$ cat config.mk
export PLATFORM = ihp-sg13g2
export DESIGN_NAME = ddr3_rx_lane_trainer
export DESIGN_NICKNAME = d
export VERILOG_FILES = /design/src/rtl/ddr3_rx_train_pkg.sv /design/src/rtl/ddr3_rx_pattern_match.sv /design/src/rtl/ddr3_rx_lane_trainer.sv
export SDC_FILE = /design/constraint.sdc
export NUM_CORES = 1
export LEC_CHECK = 0
export BUFFER_PORTS_ARGS = -buffer_cell sg13g2_buf_2
export CORE_MARGIN = 22
export CORE_UTILIZATION = 50
export CTS_BUF_LIST = sg13g2_buf_8 sg13g2_buf_16
export CTS_CLUSTER_SIZE = 7
export DETAILED_ROUTE_END_ITERATION = 10
export GPL_TIMING_DRIVEN = 0
export MAX_ROUTING_LAYER = Metal4
export PLACE_DENSITY = 0.77
export SLEW_MARGIN = 20
export SYNTH_ARGS = -nofsm -noshare
export SYNTH_HDL_FRONTEND = slang
export SYNTH_SLANG_ARGS = --single-unit
export TNS_END_PERCENT = 30
$ cat constraint.sdc
create_clock -name FAB_CLK -period 1.3 [get_ports FAB_CLK]
set_input_delay 0.26 -clock FAB_CLK [delete_from_list [all_inputs] [get_ports FAB_CLK]]
set_output_delay 0.26 -clock FAB_CLK [all_outputs]
set_load 0.01 [all_outputs]
$ cat src/rtl/ddr3_rx_train_pkg.sv
// ddr3_rx_train_pkg
// Shared definitions for the DDR3 receive-lane trainer:
//   - train_state_e : trainer FSM states
//   - DEF_*         : default training parameters
//   - SLIP_MODULUS  : number of distinct word-boundary positions per tap
package ddr3_rx_train_pkg;

  typedef enum logic [2:0] {
    ST_IDLE   = 3'd0,
    ST_LOAD   = 3'd1,
    ST_SETTLE = 3'd2,
    ST_CHECK  = 3'd3,
    ST_SLIP   = 3'd4,
    ST_MOVE   = 3'd5,
    ST_DONE   = 3'd6,
    ST_ERR    = 3'd7
  } train_state_e;

  localparam logic [7:0] DEF_PATTERN       = 8'hA5;
  localparam int         DEF_MATCH_COUNT   = 16;
  localparam int         DEF_SETTLE_CYCLES = 8;
  localparam int         DEF_MAX_TAPS      = 128;

  // An 8:1 deserializer has 8 boundary positions; after the last one the
  // search gives up on the current tap and moves the delay line.
  localparam int         SLIP_MODULUS      = 8;
  localparam logic [2:0] SLIP_LAST         = 3'(SLIP_MODULUS - 1);

endpackage

$ cat src/rtl/ddr3_rx_pattern_match.sv
// ddr3_rx_pattern_match
// Training-pattern comparator with a consecutive-match counter.
// Ports:
//   clk, rst  : clock, asynchronous active-high reset
//   clear     : zero the consecutive-match counter (has priority)
//   enable    : a compare happens this cycle
//   data      : deserialized word to compare
//   match     : enabled compare equals PATTERN
//   mismatch  : enabled compare differs from PATTERN
//   lock      : this match is the MATCH_COUNT-th consecutive one
module ddr3_rx_pattern_match
  import ddr3_rx_train_pkg::*;
#(
  parameter logic [7:0] PATTERN     = DEF_PATTERN,
  parameter int         MATCH_COUNT = DEF_MATCH_COUNT
) (
  input  logic       clk,
  input  logic       rst,
  input  logic       clear,
  input  logic       enable,
  input  logic [7:0] data,
  output logic       match,
  output logic       mismatch,
  output logic       lock
);

  localparam logic [7:0] COUNT_LAST = 8'(MATCH_COUNT - 1);

  logic [7:0] count_q;
  logic [7:0] count_d;

  always_comb begin
    match    = enable && (data == PATTERN);
    mismatch = enable && (data != PATTERN);
    // Lock is declared on the final match itself, so a mismatch in that
    // cycle never locks.
    lock     = match && (count_q == COUNT_LAST);
    count_d  = count_q;
    if (clear) begin
      count_d = '0;
    end else if (enable) begin
      count_d = match ? count_q + 8'd1 : 8'd0;
    end
  end

  always_ff @(posedge clk or posedge rst) begin
    if (rst) begin
      count_q <= '0;
    end else begin
      count_q <= count_d;
    end
  end

endmodule

$ cat src/rtl/ddr3_rx_lane_trainer.sv
// ddr3_rx_lane_trainer
// Read-side training controller for one DDR3 byte lane. Searches word
// boundary (RX_BIT_SLIP) and sampling point (delay-line taps) until the
// deserialized word matches PATTERN MATCH_COUNT times in a row, then
// forwards read data with a valid flag.
// Ports:
//   FAB_CLK, ARST            : clock, asynchronous active-high reset
//   TRAIN_START              : start / restart from IDLE, DONE or ERR
//   RX_DATA                  : deserialized word from the IOD
//   DELAY_LINE_OUT_OF_RANGE  : IOD delay-line limit flag
//   RX_BIT_SLIP              : one-cycle slip pulse
//   DELAY_LINE_MOVE/DIRECTION: one-cycle tap move, direction 1 = increment
//   DELAY_LINE_LOAD          : one-cycle default-delay reload
//   RX_DATA_OUT/RX_DATA_VALID: registered data, valid while trained
//   TRAIN_DONE, TRAIN_ERR    : lock achieved / search exhausted
//   SLIP_COUNT, TAP_COUNT    : search position
module ddr3_rx_lane_trainer
  import ddr3_rx_train_pkg::*;
#(
  parameter logic [7:0] PATTERN       = DEF_PATTERN,
  parameter int         MATCH_COUNT   = DEF_MATCH_COUNT,
  parameter int         SETTLE_CYCLES = DEF_SETTLE_CYCLES,
  parameter int         MAX_TAPS      = DEF_MAX_TAPS
) (
  input  logic       FAB_CLK,
  input  logic       ARST,
  input  logic       TRAIN_START,
  input  logic [7:0] RX_DATA,
  input  logic       DELAY_LINE_OUT_OF_RANGE,
  output logic       RX_BIT_SLIP,
  output logic       DELAY_LINE_MOVE,
  output logic       DELAY_LINE_DIRECTION,
  output logic       DELAY_LINE_LOAD,
  output logic [7:0] RX_DATA_OUT,
  output logic       RX_DATA_VALID,
  output logic       TRAIN_DONE,
  output logic       TRAIN_ERR,
  output logic [2:0] SLIP_COUNT,
  output logic [7:0] TAP_COUNT
);

  localparam logic [7:0] SETTLE_LAST = 8'(SETTLE_CYCLES - 1);
  localparam logic [7:0] TAP_LIMIT   = 8'(MAX_TAPS);

  train_state_e state_q, state_d;
  logic [7:0]   settle_cnt_q, settle_cnt_d;
  logic [2:0]   slip_cnt_q, slip_cnt_d;
  logic [7:0]   tap_cnt_q, tap_cnt_d;
  logic [7:0]   rx_data_q;
  logic         slip_q, move_q, dir_q, load_q, done_q, err_q;

  logic pm_match, pm_mismatch, pm_lock;

  // Counter is held at zero outside CHECK, so every CHECK entry starts fresh.
  ddr3_rx_pattern_match #(
    .PATTERN     (PATTERN),
    .MATCH_COUNT (MATCH_COUNT)
  ) u_match (
    .clk      (FAB_CLK),
    .rst      (ARST),
    .clear    (state_q != ST_CHECK),
    .enable   (state_q == ST_CHECK),
    .data     (RX_DATA),
    .match    (pm_match),
    .mismatch (pm_mismatch),
    .lock     (pm_lock)
  );

  always_comb begin
    state_d      = state_q;
    settle_cnt_d = '0;
    slip_cnt_d   = slip_cnt_q;
    tap_cnt_d    = tap_cnt_q;
    unique case (state_q)
      ST_IDLE, ST_DONE, ST_ERR: begin
        if (TRAIN_START) begin
          state_d    = ST_LOAD;
          slip_cnt_d = '0;
          tap_cnt_d  = '0;
        end
      end
      ST_LOAD: state_d = ST_SETTLE;
      ST_SETTLE: begin
        if (DELAY_LINE_OUT_OF_RANGE) begin
          state_d = ST_ERR;
        end else if (settle_cnt_q == SETTLE_LAST) begin
          state_d = ST_CHECK;
        end else begin
          settle_cnt_d = settle_cnt_q + 8'd1;
        end
      end
      ST_CHECK: begin
        if (pm_lock) begin
          state_d = ST_DONE;
        end else if (pm_match) begin
          state_d = ST_CHECK;
        end else if (pm_mismatch) begin
          if (slip_cnt_q != SLIP_LAST) begin
            state_d    = ST_SLIP;
            slip_cnt_d = slip_cnt_q + 3'd1;
          end else begin
            // All boundary positions tried at this tap: advance the delay.
            state_d    = ST_MOVE;
            slip_cnt_d = '0;
            tap_cnt_d  = tap_cnt_q + 8'd1;
          end
        end
      end
      ST_SLIP: state_d = ST_SETTLE;
      ST_MOVE: begin
        // tap_cnt_q already holds the post-move tap here.
        if (DELAY_LINE_OUT_OF_RANGE || (tap_cnt_q == TAP_LIMIT)) begin
          state_d = ST_ERR;
        end else begin
          state_d = ST_SETTLE;
        end
      end
      default: state_d = ST_IDLE;
    endcase
  end

  // Outputs are decoded from the next state and registered, so each pulse
  // coincides exactly with the single cycle spent in its state.
  always_ff @(posedge FAB_CLK or posedge ARST) begin
    if (ARST) begin
      state_q      <= ST_IDLE;
      settle_cnt_q <= '0;
      slip_cnt_q   <= '0;
      tap_cnt_q    <= '0;
      rx_data_q    <= '0;
      slip_q       <= 1'b0;
      move_q       <= 1'b0;
      dir_q        <= 1'b0;
      load_q       <= 1'b0;
      done_q       <= 1'b0;
      err_q        <= 1'b0;
    end else begin
      state_q      <= state_d;
      settle_cnt_q <= settle_cnt_d;
      slip_cnt_q   <= slip_cnt_d;
      tap_cnt_q    <= tap_cnt_d;
      rx_data_q    <= RX_DATA;
      slip_q       <= (state_d == ST_SLIP);
      move_q       <= (state_d == ST_MOVE);
      dir_q        <= (state_d == ST_MOVE);
      load_q       <= (state_d == ST_LOAD);
      done_q       <= (state_d == ST_DONE);
      err_q        <= (state_d == ST_ERR);
    end
  end

  assign RX_BIT_SLIP          = slip_q;
  assign DELAY_LINE_MOVE      = move_q;
  assign DELAY_LINE_DIRECTION = dir_q;
  assign DELAY_LINE_LOAD      = load_q;
  assign RX_DATA_OUT          = rx_data_q;
  assign RX_DATA_VALID        = done_q;
  assign TRAIN_DONE           = done_q;
  assign TRAIN_ERR            = err_q;
  assign SLIP_COUNT           = slip_cnt_q;
  assign TAP_COUNT            = tap_cnt_q;

endmodule

==> impl_metrics.toml, run 1 <==
[setup_path]
cp_slowest_stage_delay_ps = 210
cp_max_fo = 8
path_buf_inv = 4
worst_path_most_repeated_cell = "buf_2"
worstSetupEndpointType = "flip-flop"
critPathLaunchType = "primary input"
cp.arrival_ps = 1240
required_ps = 1350
critPathKind = "in2reg"
crit_chain = "buf_2 > nor2b_2 > nand4_1 > nand3_1 > buf_4 > inv_8 > buf_2 > o21ai_1 > a21o_1"
worst_path_dominant_cell_family = "simple AND/OR/NAND/NOR gates"
slowest_stage = "nand4_1"

[pwr]
power.internal_uw = 2750
power.share.clock = 0.244
leakage_uw = 0.195
p_seq_frac = 0.596
p_sw_uw = 729
swShare = 0.210
power_frac_comb = 0.160
vdd_drop_max_mv = 6.89
p_per_area_mw_per_mm2 = 814

[clock_tree]
htreeDepth = 3
cts_buffers = 9
clockBufferDepth = 2
root_buffer = "buf_8"
hold_buffers = 0
numClockSinks = 43
cts_tree = "done"
clkLatencyLatePin_ps = 170
clk_pin_slew_worst_paths_ps = 30

[yosys]
synth_area_leaders = "dfrbpq_1 58%, nor2_1 4.4%, xor2_1 3.6%"
synth_top_area_cell = "dfrbpq_1"
synth_area_mm2 = 0.00361
yosys.area.top_type_share = 0.584
ys_seq_area_frac = 0.584
yosysWarningCount = 1
synth.distinct_cells = 31
avgSynthCellArea_um2 = 18.9
ys_ff_latch = 43
syn_nets = 203
synth_cells = 191

[detailed_routing]
via_per_inst = 5.79
first_iter_violations = 57
wl_um = 5970
detail_route.wl_per_cell_um = 23.5
drt_pre_antenna_iters = 4
postRouteAntennaNets = 0
drc = 0
via_count = 1471

[job]
cap_violations = 0

[die]
coreArea_mm2 = 0.00703
rows = 22
initial_core_util = 0.513
nWellTaps = 0
dieWidth_um = 129
die_area_mm2 = 0.0166
die_h_um = 129
ios = 38

[sta]
finalHoldViolCount = 0
fin_crit_sh = 0.909
final_max_slew_viol_count = 0
drv_fanout = 0
setup-tns-final_ps = 0
fin_skew_ps = 2.57
finalCriticalPeriod_ps = 1180
relSlewSlack = 0.905
max_freq_mhz = 846
rsz0062_at_grt = "false"
tightest_slew_ps = 238
setup_viol = 0

[cells_and_area]
areaGrowthSynthToFinish_pct = 18.5
stdcell_area_mm2 = 0.00427
final_util = 0.608
final_cell_mix = "42 x dfrbpq_1, 42 x buf_2, 22 x nor2_1"
finalNetCount = 263
diodes = 0
fin_cells = 254
layout-drive-gt1-share = 0.244

[place]
placed_area_mm2 = 0.00402
dp.cells = 239
hpwl_um = 4520
globalplace.congestion = 0.600
portBuffers = 37

[global_routing]
gr-max-usage-layer = "Metal2"
antenna_found_initial = 0
grt_pass1_vias = 1534
grtUsagemetal4 = 0
grt_use_metal3 = 0.0782
grt_start_max_net_pins = 9
grt_first_pass_wirelength_um = 9550
gr-total-overflow = 0
grt_use_metal2 = 0.141
groute.usage.overall = 0.0737

[run_status]
status = "finished clean"

[hold_path]
hold_class = "in2reg"
## worst paths after layout
check / startpoint / cells past startpoint / slack (ps) / end
max reg2reg: TAP_COUNT[0] / 6 / 130 / TAP_COUNT[7]
min reg2reg: settle_cnt_q[0] / 1 / 300 / settle_cnt_q[0]
max: RX_DATA[7] / 9 / 120 / TAP_COUNT[2]
min: RX_DATA[5] / 1 / 190 / RX_DATA_OUT[5]
max in group asynchronous: ARST / 4 / 480 / DELAY_LINE_LOAD
min in group asynchronous: ARST / 3 / 420 / SLIP_COUNT[1]
## metrics by stage
stage | hold WS [ps] | setup slack [ps] | total power, uW
2_1_floorplan | 267 | 82.2 | 2420
3_3_place_gp | 285 | -256 | 2600
3_5_place_dp | 287 | -96.4 | 2630
4_1_cts | 178 | 19.0 | 3490
5_1_grt | 173 | 3.86 | 3620
6_report | 185 | 118 | 3480
## registers in the layout, summed over array words and instances, names as in the netlist
signal and flops:
RX_DATA_VALID 1, TAP_COUNT 8, settle_cnt_q 8, TRAIN_ERR 1, DELAY_LINE_DIRECTION 1, state_q 3
u_match.count_q 8, SLIP_COUNT 3, RX_BIT_SLIP 1, RX_DATA_OUT 8, DELAY_LINE_LOAD 1
## cell type report
| type | instances | area [um^2] |
|---|---|---|
| Timing Repair Buffer | 49 | 426 |
| Sequential cell | 43 | 2110 |
| Multi-Input combinational cell | 136 | 1400 |
| Clock buffer | 9 | 212 |
| Buffer | 6 | 56.2 |
| Inverter | 6 | 45.4 |
| Clock inverter | 5 | 27.2 |
| Fill cell | 379 | 2750 |
## cell usage after synthesis
cell type and instances:
or3_1 2, nor2_2 1, nand3_1 8, or2_1 1, buf_4 1, o21ai_1 14, and3_1 2, a21o_1 9
xor2_1 9, and2_1 4, nand4_1 5, nor2_1 22, nand2_1 17, nand2b_1 2, nor4_1 6, nor2b_1 1
buf_1 2, and4_1 3, a22oi_1 1, xnor2_1 4, nor3_1 7, nor2b_2 3, a221oi_1 1, nand2_2 2
inv_8 1, a21oi_2 2, dfrbpq_1 43, mux2_1 5, buf_2 3, inv_1 5, a21oi_1 5
## power groups by stage
| stage | sequential [uW] | clock [uW] | combinational, uW |
|---|---|---|---|
| 2_1_floorplan | 2090 | 0 | 336 |
| 3_3_place_gp | 2080 | 0 | 519 |
| 3_5_place_dp | 2080 | 0 | 549 |
| 4_1_cts | 2070 | 868 | 553 |
| 5_1_grt | 2090 | 917 | 620 |
| 6_report | 2070 | 849 | 557 |
## cells by family (layout without fill, tap and decap cells)
| group | Yosys count | after routing | synth area share |
|---|---|---|---|
| flip-flops | 43 | 43 | 0.584 |
| XOR/XNOR | 13 | 13 | 0.0523 |
| AND/OR/NAND/NOR | 86 | 86 | 0.215 |
| AO/OA/AOI/OAI | 32 | 32 | 0.0946 |
| buffers and inverters | 12 | 75 | 0.0282 |
| multiplexers | 5 | 5 | 0.0252 |
## routing by layer
metal | routed length [um] | share of wire
Metal5 | 0 | 0
Metal4 | 96 | 0.016
Metal3 | 2590 | 0.43
Metal2 | 3280 | 0.55
## timing repair
action                                  4_1_cts  5_1_grt
endpoints found under the hold margin         0        0
endpoints found under the setup margin        0       15
setup buffers                                 0        1
gates resized for setup                       0        3
(Power assumes the default switching activity.)
==> run 2, diff against run 1 <==
--- a/config.mk
+++ b/config.mk
@@ -13,7 +13,7 @@
 export DETAILED_ROUTE_END_ITERATION = 10
 export GPL_TIMING_DRIVEN = 0
 export MAX_ROUTING_LAYER = Metal4
-export PLACE_DENSITY = 0.77
+export PLACE_DENSITY = 0.78
 export SLEW_MARGIN = 20
 export SYNTH_ARGS = -nofsm -noshare
 export SYNTH_HDL_FRONTEND = slang
==> impl_metrics.toml, run 2 (same netlist as run 1, synthesis figures left out) <==
[die]
die_area_mm2 = 0.0166
nWellTaps = 0
rows = 22
dieWidth_um = 129
initial_core_util = 0.513
ios = 38
coreArea_mm2 = 0.00703
die_h_um = 129

[pwr]
vdd_drop_max_mv = 6.23
leakage_uw = 0.196
p_per_area_mw_per_mm2 = 816
power.internal_uw = 2760
power.share.clock = 0.243
p_sw_uw = 739
power_frac_comb = 0.165
p_seq_frac = 0.592
swShare = 0.211

[place]
hpwl_um = 4690
globalplace.congestion = 0.590
placed_area_mm2 = 0.00402
portBuffers = 37
preCtsSetupSlack_ps = -134

[global_routing]
gr-total-overflow = 0
grt_first_pass_wirelength_um = 10000
groute.usage.overall = 0.0771
grt_start_max_net_pins = 9
antenna_found_initial = 0
grt_pass1_vias = 1625

[detailed_routing]
postRouteAntennaNets = 0
drt_pre_antenna_iters = 4
wl_metal2_um = 3320
wl_um = 6180
route.top_layer_used = "Metal4"
via_per_inst = 6.13
detail_route.wl_per_cell_um = 24.1
first_iter_violations = 52
wl_metal3_um = 2740
via_count = 1568
drc = 0
metal4WireLength_um = 121

[sta]
setup_slack_ps = 81.9
finalCriticalPeriod_ps = 1220
whs_ps = 182
rsz0062_at_grt = "true"
finalHoldViolCount = 0
setup_viol = 0
relSlewSlack = 0.907
max_freq_mhz = 821
fin_crit_sh = 0.937
tightest_slew_ps = 233
drv_fanout = 0
fin_skew_ps = 2.44
setup-tns-final_ps = 0
final_max_slew_viol_count = 0

[clock_tree]
cts_tree = "done"
clockBufferDepth = 2
hold_buffers = 0
cts_buffers = 9
htreeDepth = 3
root_buffer = "buf_8"
numClockSinks = 43
clk_pin_slew_worst_paths_ps = 30
clkLatencyLatePin_ps = 170

[setup_path]
worstSetupEndpointType = "flip-flop"
cp_max_fo = 8
critPathKind = "in2reg"
required_ps = 1350
worst_path_most_repeated_cell = "buf_2"
cp_slowest_stage_delay_ps = 230
slowest_stage = "nand4_1"
cp.arrival_ps = 1270
crit_chain = "buf_2 > and2_1 > nand4_1 > nand3_1 > buf_4 > inv_8 > buf_2 > o21ai_1 > a21o_1"
critPathLaunchType = "primary input"

[cells_and_area]
finalNetCount = 265
stdcell_area_mm2 = 0.00429
layout_commonest_cell = "dfrbpq_1"
layout-drive-gt1-share = 0.238
diodes = 0
final_util = 0.610
final_cell_mix = "43 x dfrbpq_1, 42 x buf_2, 22 x nor2_1"
areaGrowthSynthToFinish_pct = 18.9

[run_status]
status = "finished clean"

[job]
cap_violations = 0

[hold_path]
hold_class = "in2reg"
-- run 2: changes by cell type in the layout (fill, tap and decap cells not counted) --
cell | previous run | this run
dfrbpq_2 | 1 | 0
buf_1 | 12 | 14
dfrbpq_1 | 42 | 43
-- run 2: worst paths after layout --
check	startpoint	end	slack [ps]	depth (start not counted)
worst max-delay path	RX_DATA[0]	TAP_COUNT[5]	80	9
worst min-delay path	RX_DATA[0]	RX_DATA_OUT[0]	180	1
worst max register to register	state_q[1]	TAP_COUNT[5]	90	8
worst min register to register	settle_cnt_q[0]	settle_cnt_q[0]	300	1
max in group asynchronous	ARST	TAP_COUNT[7]	510	4
min in group asynchronous	ARST	u_match.count_q[7]	480	3
-- run 2: power groups by stage --
| stage | registers (uW) | logic (uW) | clock network, uW |
|---|---|---|---|
| finish | 2070 | 579 | 849 |
| global route | 2080 | 634 | 924 |
| CTS | 2070 | 558 | 872 |
| detailed placement | 2080 | 556 | 0 |
| global placement | 2080 | 514 | 0 |
| floorplan | 2090 | 336 | 0 |
-- run 2: stage by stage --
step,std cells,power [uW]
floorplan,191,2420
global placement,228,2600
detailed placement,239,2640
CTS,253,3500
global route,256,3640
finish,256,3500
-- run 2: worst max-delay path, delay by kind of cell --
| kind | cells | cell delay (ps) |
|---|---|---|
| compound gates | 2 | 250 |
| simple gates | 3 | 410 |
| buf+inv | 4 | 350 |
-- run 2: layer usage --
metal   global-route usage  vias to the layer above
Metal1                   -                      824
Metal2               0.146                      725
Metal3              0.0833                       19
Metal4                   0                        0
Metal5                   -                        -
-- run 2: what timing repair did --
item / in CTS / in global routing
endpoints found under the setup margin: 1 / 17
setup buffers: 0 / 3
resized for setup: 1 / 1
-- run 2: cell type report --
type	instances	area [um^2]
clock inverter	5	27.2
timing repair buffer	51	441
fill	355	2740
buffer	6	56.2
inverter	6	45.4
sequential	43	2110
multi-input combinational	136	1400
clock buffer	9	212
==> run 3, diff against run 2 <==
--- a/config.mk
+++ b/config.mk
@@ -6,8 +6,10 @@
 export NUM_CORES = 1
 export LEC_CHECK = 0
 export BUFFER_PORTS_ARGS = -buffer_cell sg13g2_buf_2
+export CELL_PAD_IN_SITES_DETAIL_PLACEMENT = 2
+export CELL_PAD_IN_SITES_GLOBAL_PLACEMENT = 2
 export CORE_MARGIN = 22
-export CORE_UTILIZATION = 50
+export CORE_UTILIZATION = 34
 export CTS_BUF_LIST = sg13g2_buf_8 sg13g2_buf_16
 export CTS_CLUSTER_SIZE = 7
 export DETAILED_ROUTE_END_ITERATION = 10
==> impl_metrics.toml, run 3 (same netlist as run 1, synthesis figures left out) <==
[pwr]
vdd_drop_max_mv = 8.08
p_per_area_mw_per_mm2 = 824
leakage_uw = 0.402

[detailed_routing]
wl_um = 7340
drc = 0
first_iter_violations = 62
drt_pre_antenna_iters = 4
detail_route.wl_per_cell_um = 28.5
postRouteAntennaNets = 0
via_count = 1558
via_per_inst = 6.06

[cells_and_area]
areaGrowthSynthToFinish_pct = 19.2
final_cell_mix = "43 x buf_2, 42 x dfrbpq_1, 22 x nor2_1"
layout-drive-gt1-share = 0.245
layout_commonest_cell = "buf_2"
finalNetCount = 266
diodes = 0

[die]
rows = 27
initial_core_util = 0.344
die_area_mm2 = 0.0216
dieWidth_um = 147
coreArea_mm2 = 0.0105
ios = 38
die_h_um = 147
nWellTaps = 0

[clock_tree]
clk_pin_slew_worst_paths_ps = 30
hold_buffers = 0
numClockSinks = 43
clockBufferDepth = 2
cts_buffers = 9
clkLatencyLatePin_ps = 170
htreeDepth = 3
cts_tree = "done"
root_buffer = "buf_8"

[sta]
setup_slack_ps = 103
whs_ps = 182
final_max_slew_viol_count = 0
setup-tns-final_ps = 0
tightest_slew_ps = 238
finalCriticalPeriod_ps = 1200
setup_viol = 0
relSlewSlack = 0.905
max_freq_mhz = 835
fin_crit_sh = 0.921
rsz0062_at_grt = "false"
drv_fanout = 0
finalHoldViolCount = 0
fin_skew_ps = 3.42

[global_routing]
groute.usage.overall = 0.0669
gr-total-overflow = 0
grt_start_max_net_pins = 9
antenna_found_initial = 0
grt_first_pass_wirelength_um = 11300
grt_pass1_vias = 1695

[job]
cap_violations = 0

[setup_path]
critPathKind = "reg2reg"
slowest_stage = "dfrbpq_2"
crit_chain = "nor2b_2 > and2_1 > nand3_1 > buf_4 > inv_8 > buf_2 > o21ai_1 > a21o_1"
cp.arrival_ps = 1250
worstSetupEndpointType = "flip-flop"
critPathLaunchType = "flip-flop"
cp_slowest_stage_delay_ps = 220
required_ps = 1360
cp_max_fo = 8

[place]
preCtsSetupSlack_ps = -188
globalplace.congestion = 0.618
portBuffers = 37
hpwl_um = 5580

[run_status]
status = "finished clean"

[hold_path]
hold_class = "in2reg"
run 3: final cells by class:
class / count / area [um^2]
repair buffers: 52 / 450
flip-flops and latches: 43 / 2110
clock buffers: 9 / 212
fillers: 696 / 6190
clock inverters: 5 / 27.2
multi-input cells: 136 / 1400
plain buffers: 6 / 56.2
inverters: 6 / 45.4
run 3: where the power goes:
part | total [uW] | switching (uW) | internal (uW)
Clock | 870 | 350 | 520
Combinational | 587 | 341 | 247
Sequential | 2080 | 94.7 | 1990
Total | 3540 | 785 | 2760
run 3: metal layers:
metal,vias up,GRT usage,wire length (um),part of all wire
Metal1,826,-,-,-
Metal2,722,0.133,4330,0.59
Metal3,10,0.0673,2950,0.40
Metal4,0,0,57,0.0078
Metal5,-,-,0,0
run 3: what timing repair did:
item,CTS,global route
setup buffers,0,4
endpoints found under the hold margin,0,0
pin swaps,0,1
setup endpoints to repair,10,11
resized for setup,2,1
run 3: worst max-delay path: cells and delay by family, from the launching register on:
| kind | cells | cell delay, ps |
|---|---|---|
| compound gates | 2 | 210 |
| buf+inv | 3 | 280 |
| flops | 1 | 220 |
| simple gates | 3 | 370 |
run 3: final timing paths:
path | from | to | slack, ps | depth (start not counted)
min reg2reg | settle_cnt_q[0] | settle_cnt_q[0] | 300 | 1
max in group asynchronous | ARST | RX_DATA_OUT[3] | 280 | 5
max reg2reg | state_q[1] | TAP_COUNT[5] | 100 | 8
max | state_q[1] | TAP_COUNT[5] | 100 | 8
min | RX_DATA[2] | RX_DATA_OUT[2] | 180 | 1
min in group asynchronous | ARST | settle_cnt_q[5] | 480 | 3
run 3: through the flow:
stage          total power (uW)  instance area [um^2]   util  std cells
6_report                   3540                  4300  0.410        257
2_1_floorplan              2420                  3610      -        191
4_1_cts                    3560                  4260  0.407        253
3_3_place_gp               2620                  3940  0.376        228
5_1_grt                    3690                  4300  0.410        257
3_5_place_dp               2670                  4020  0.384        239
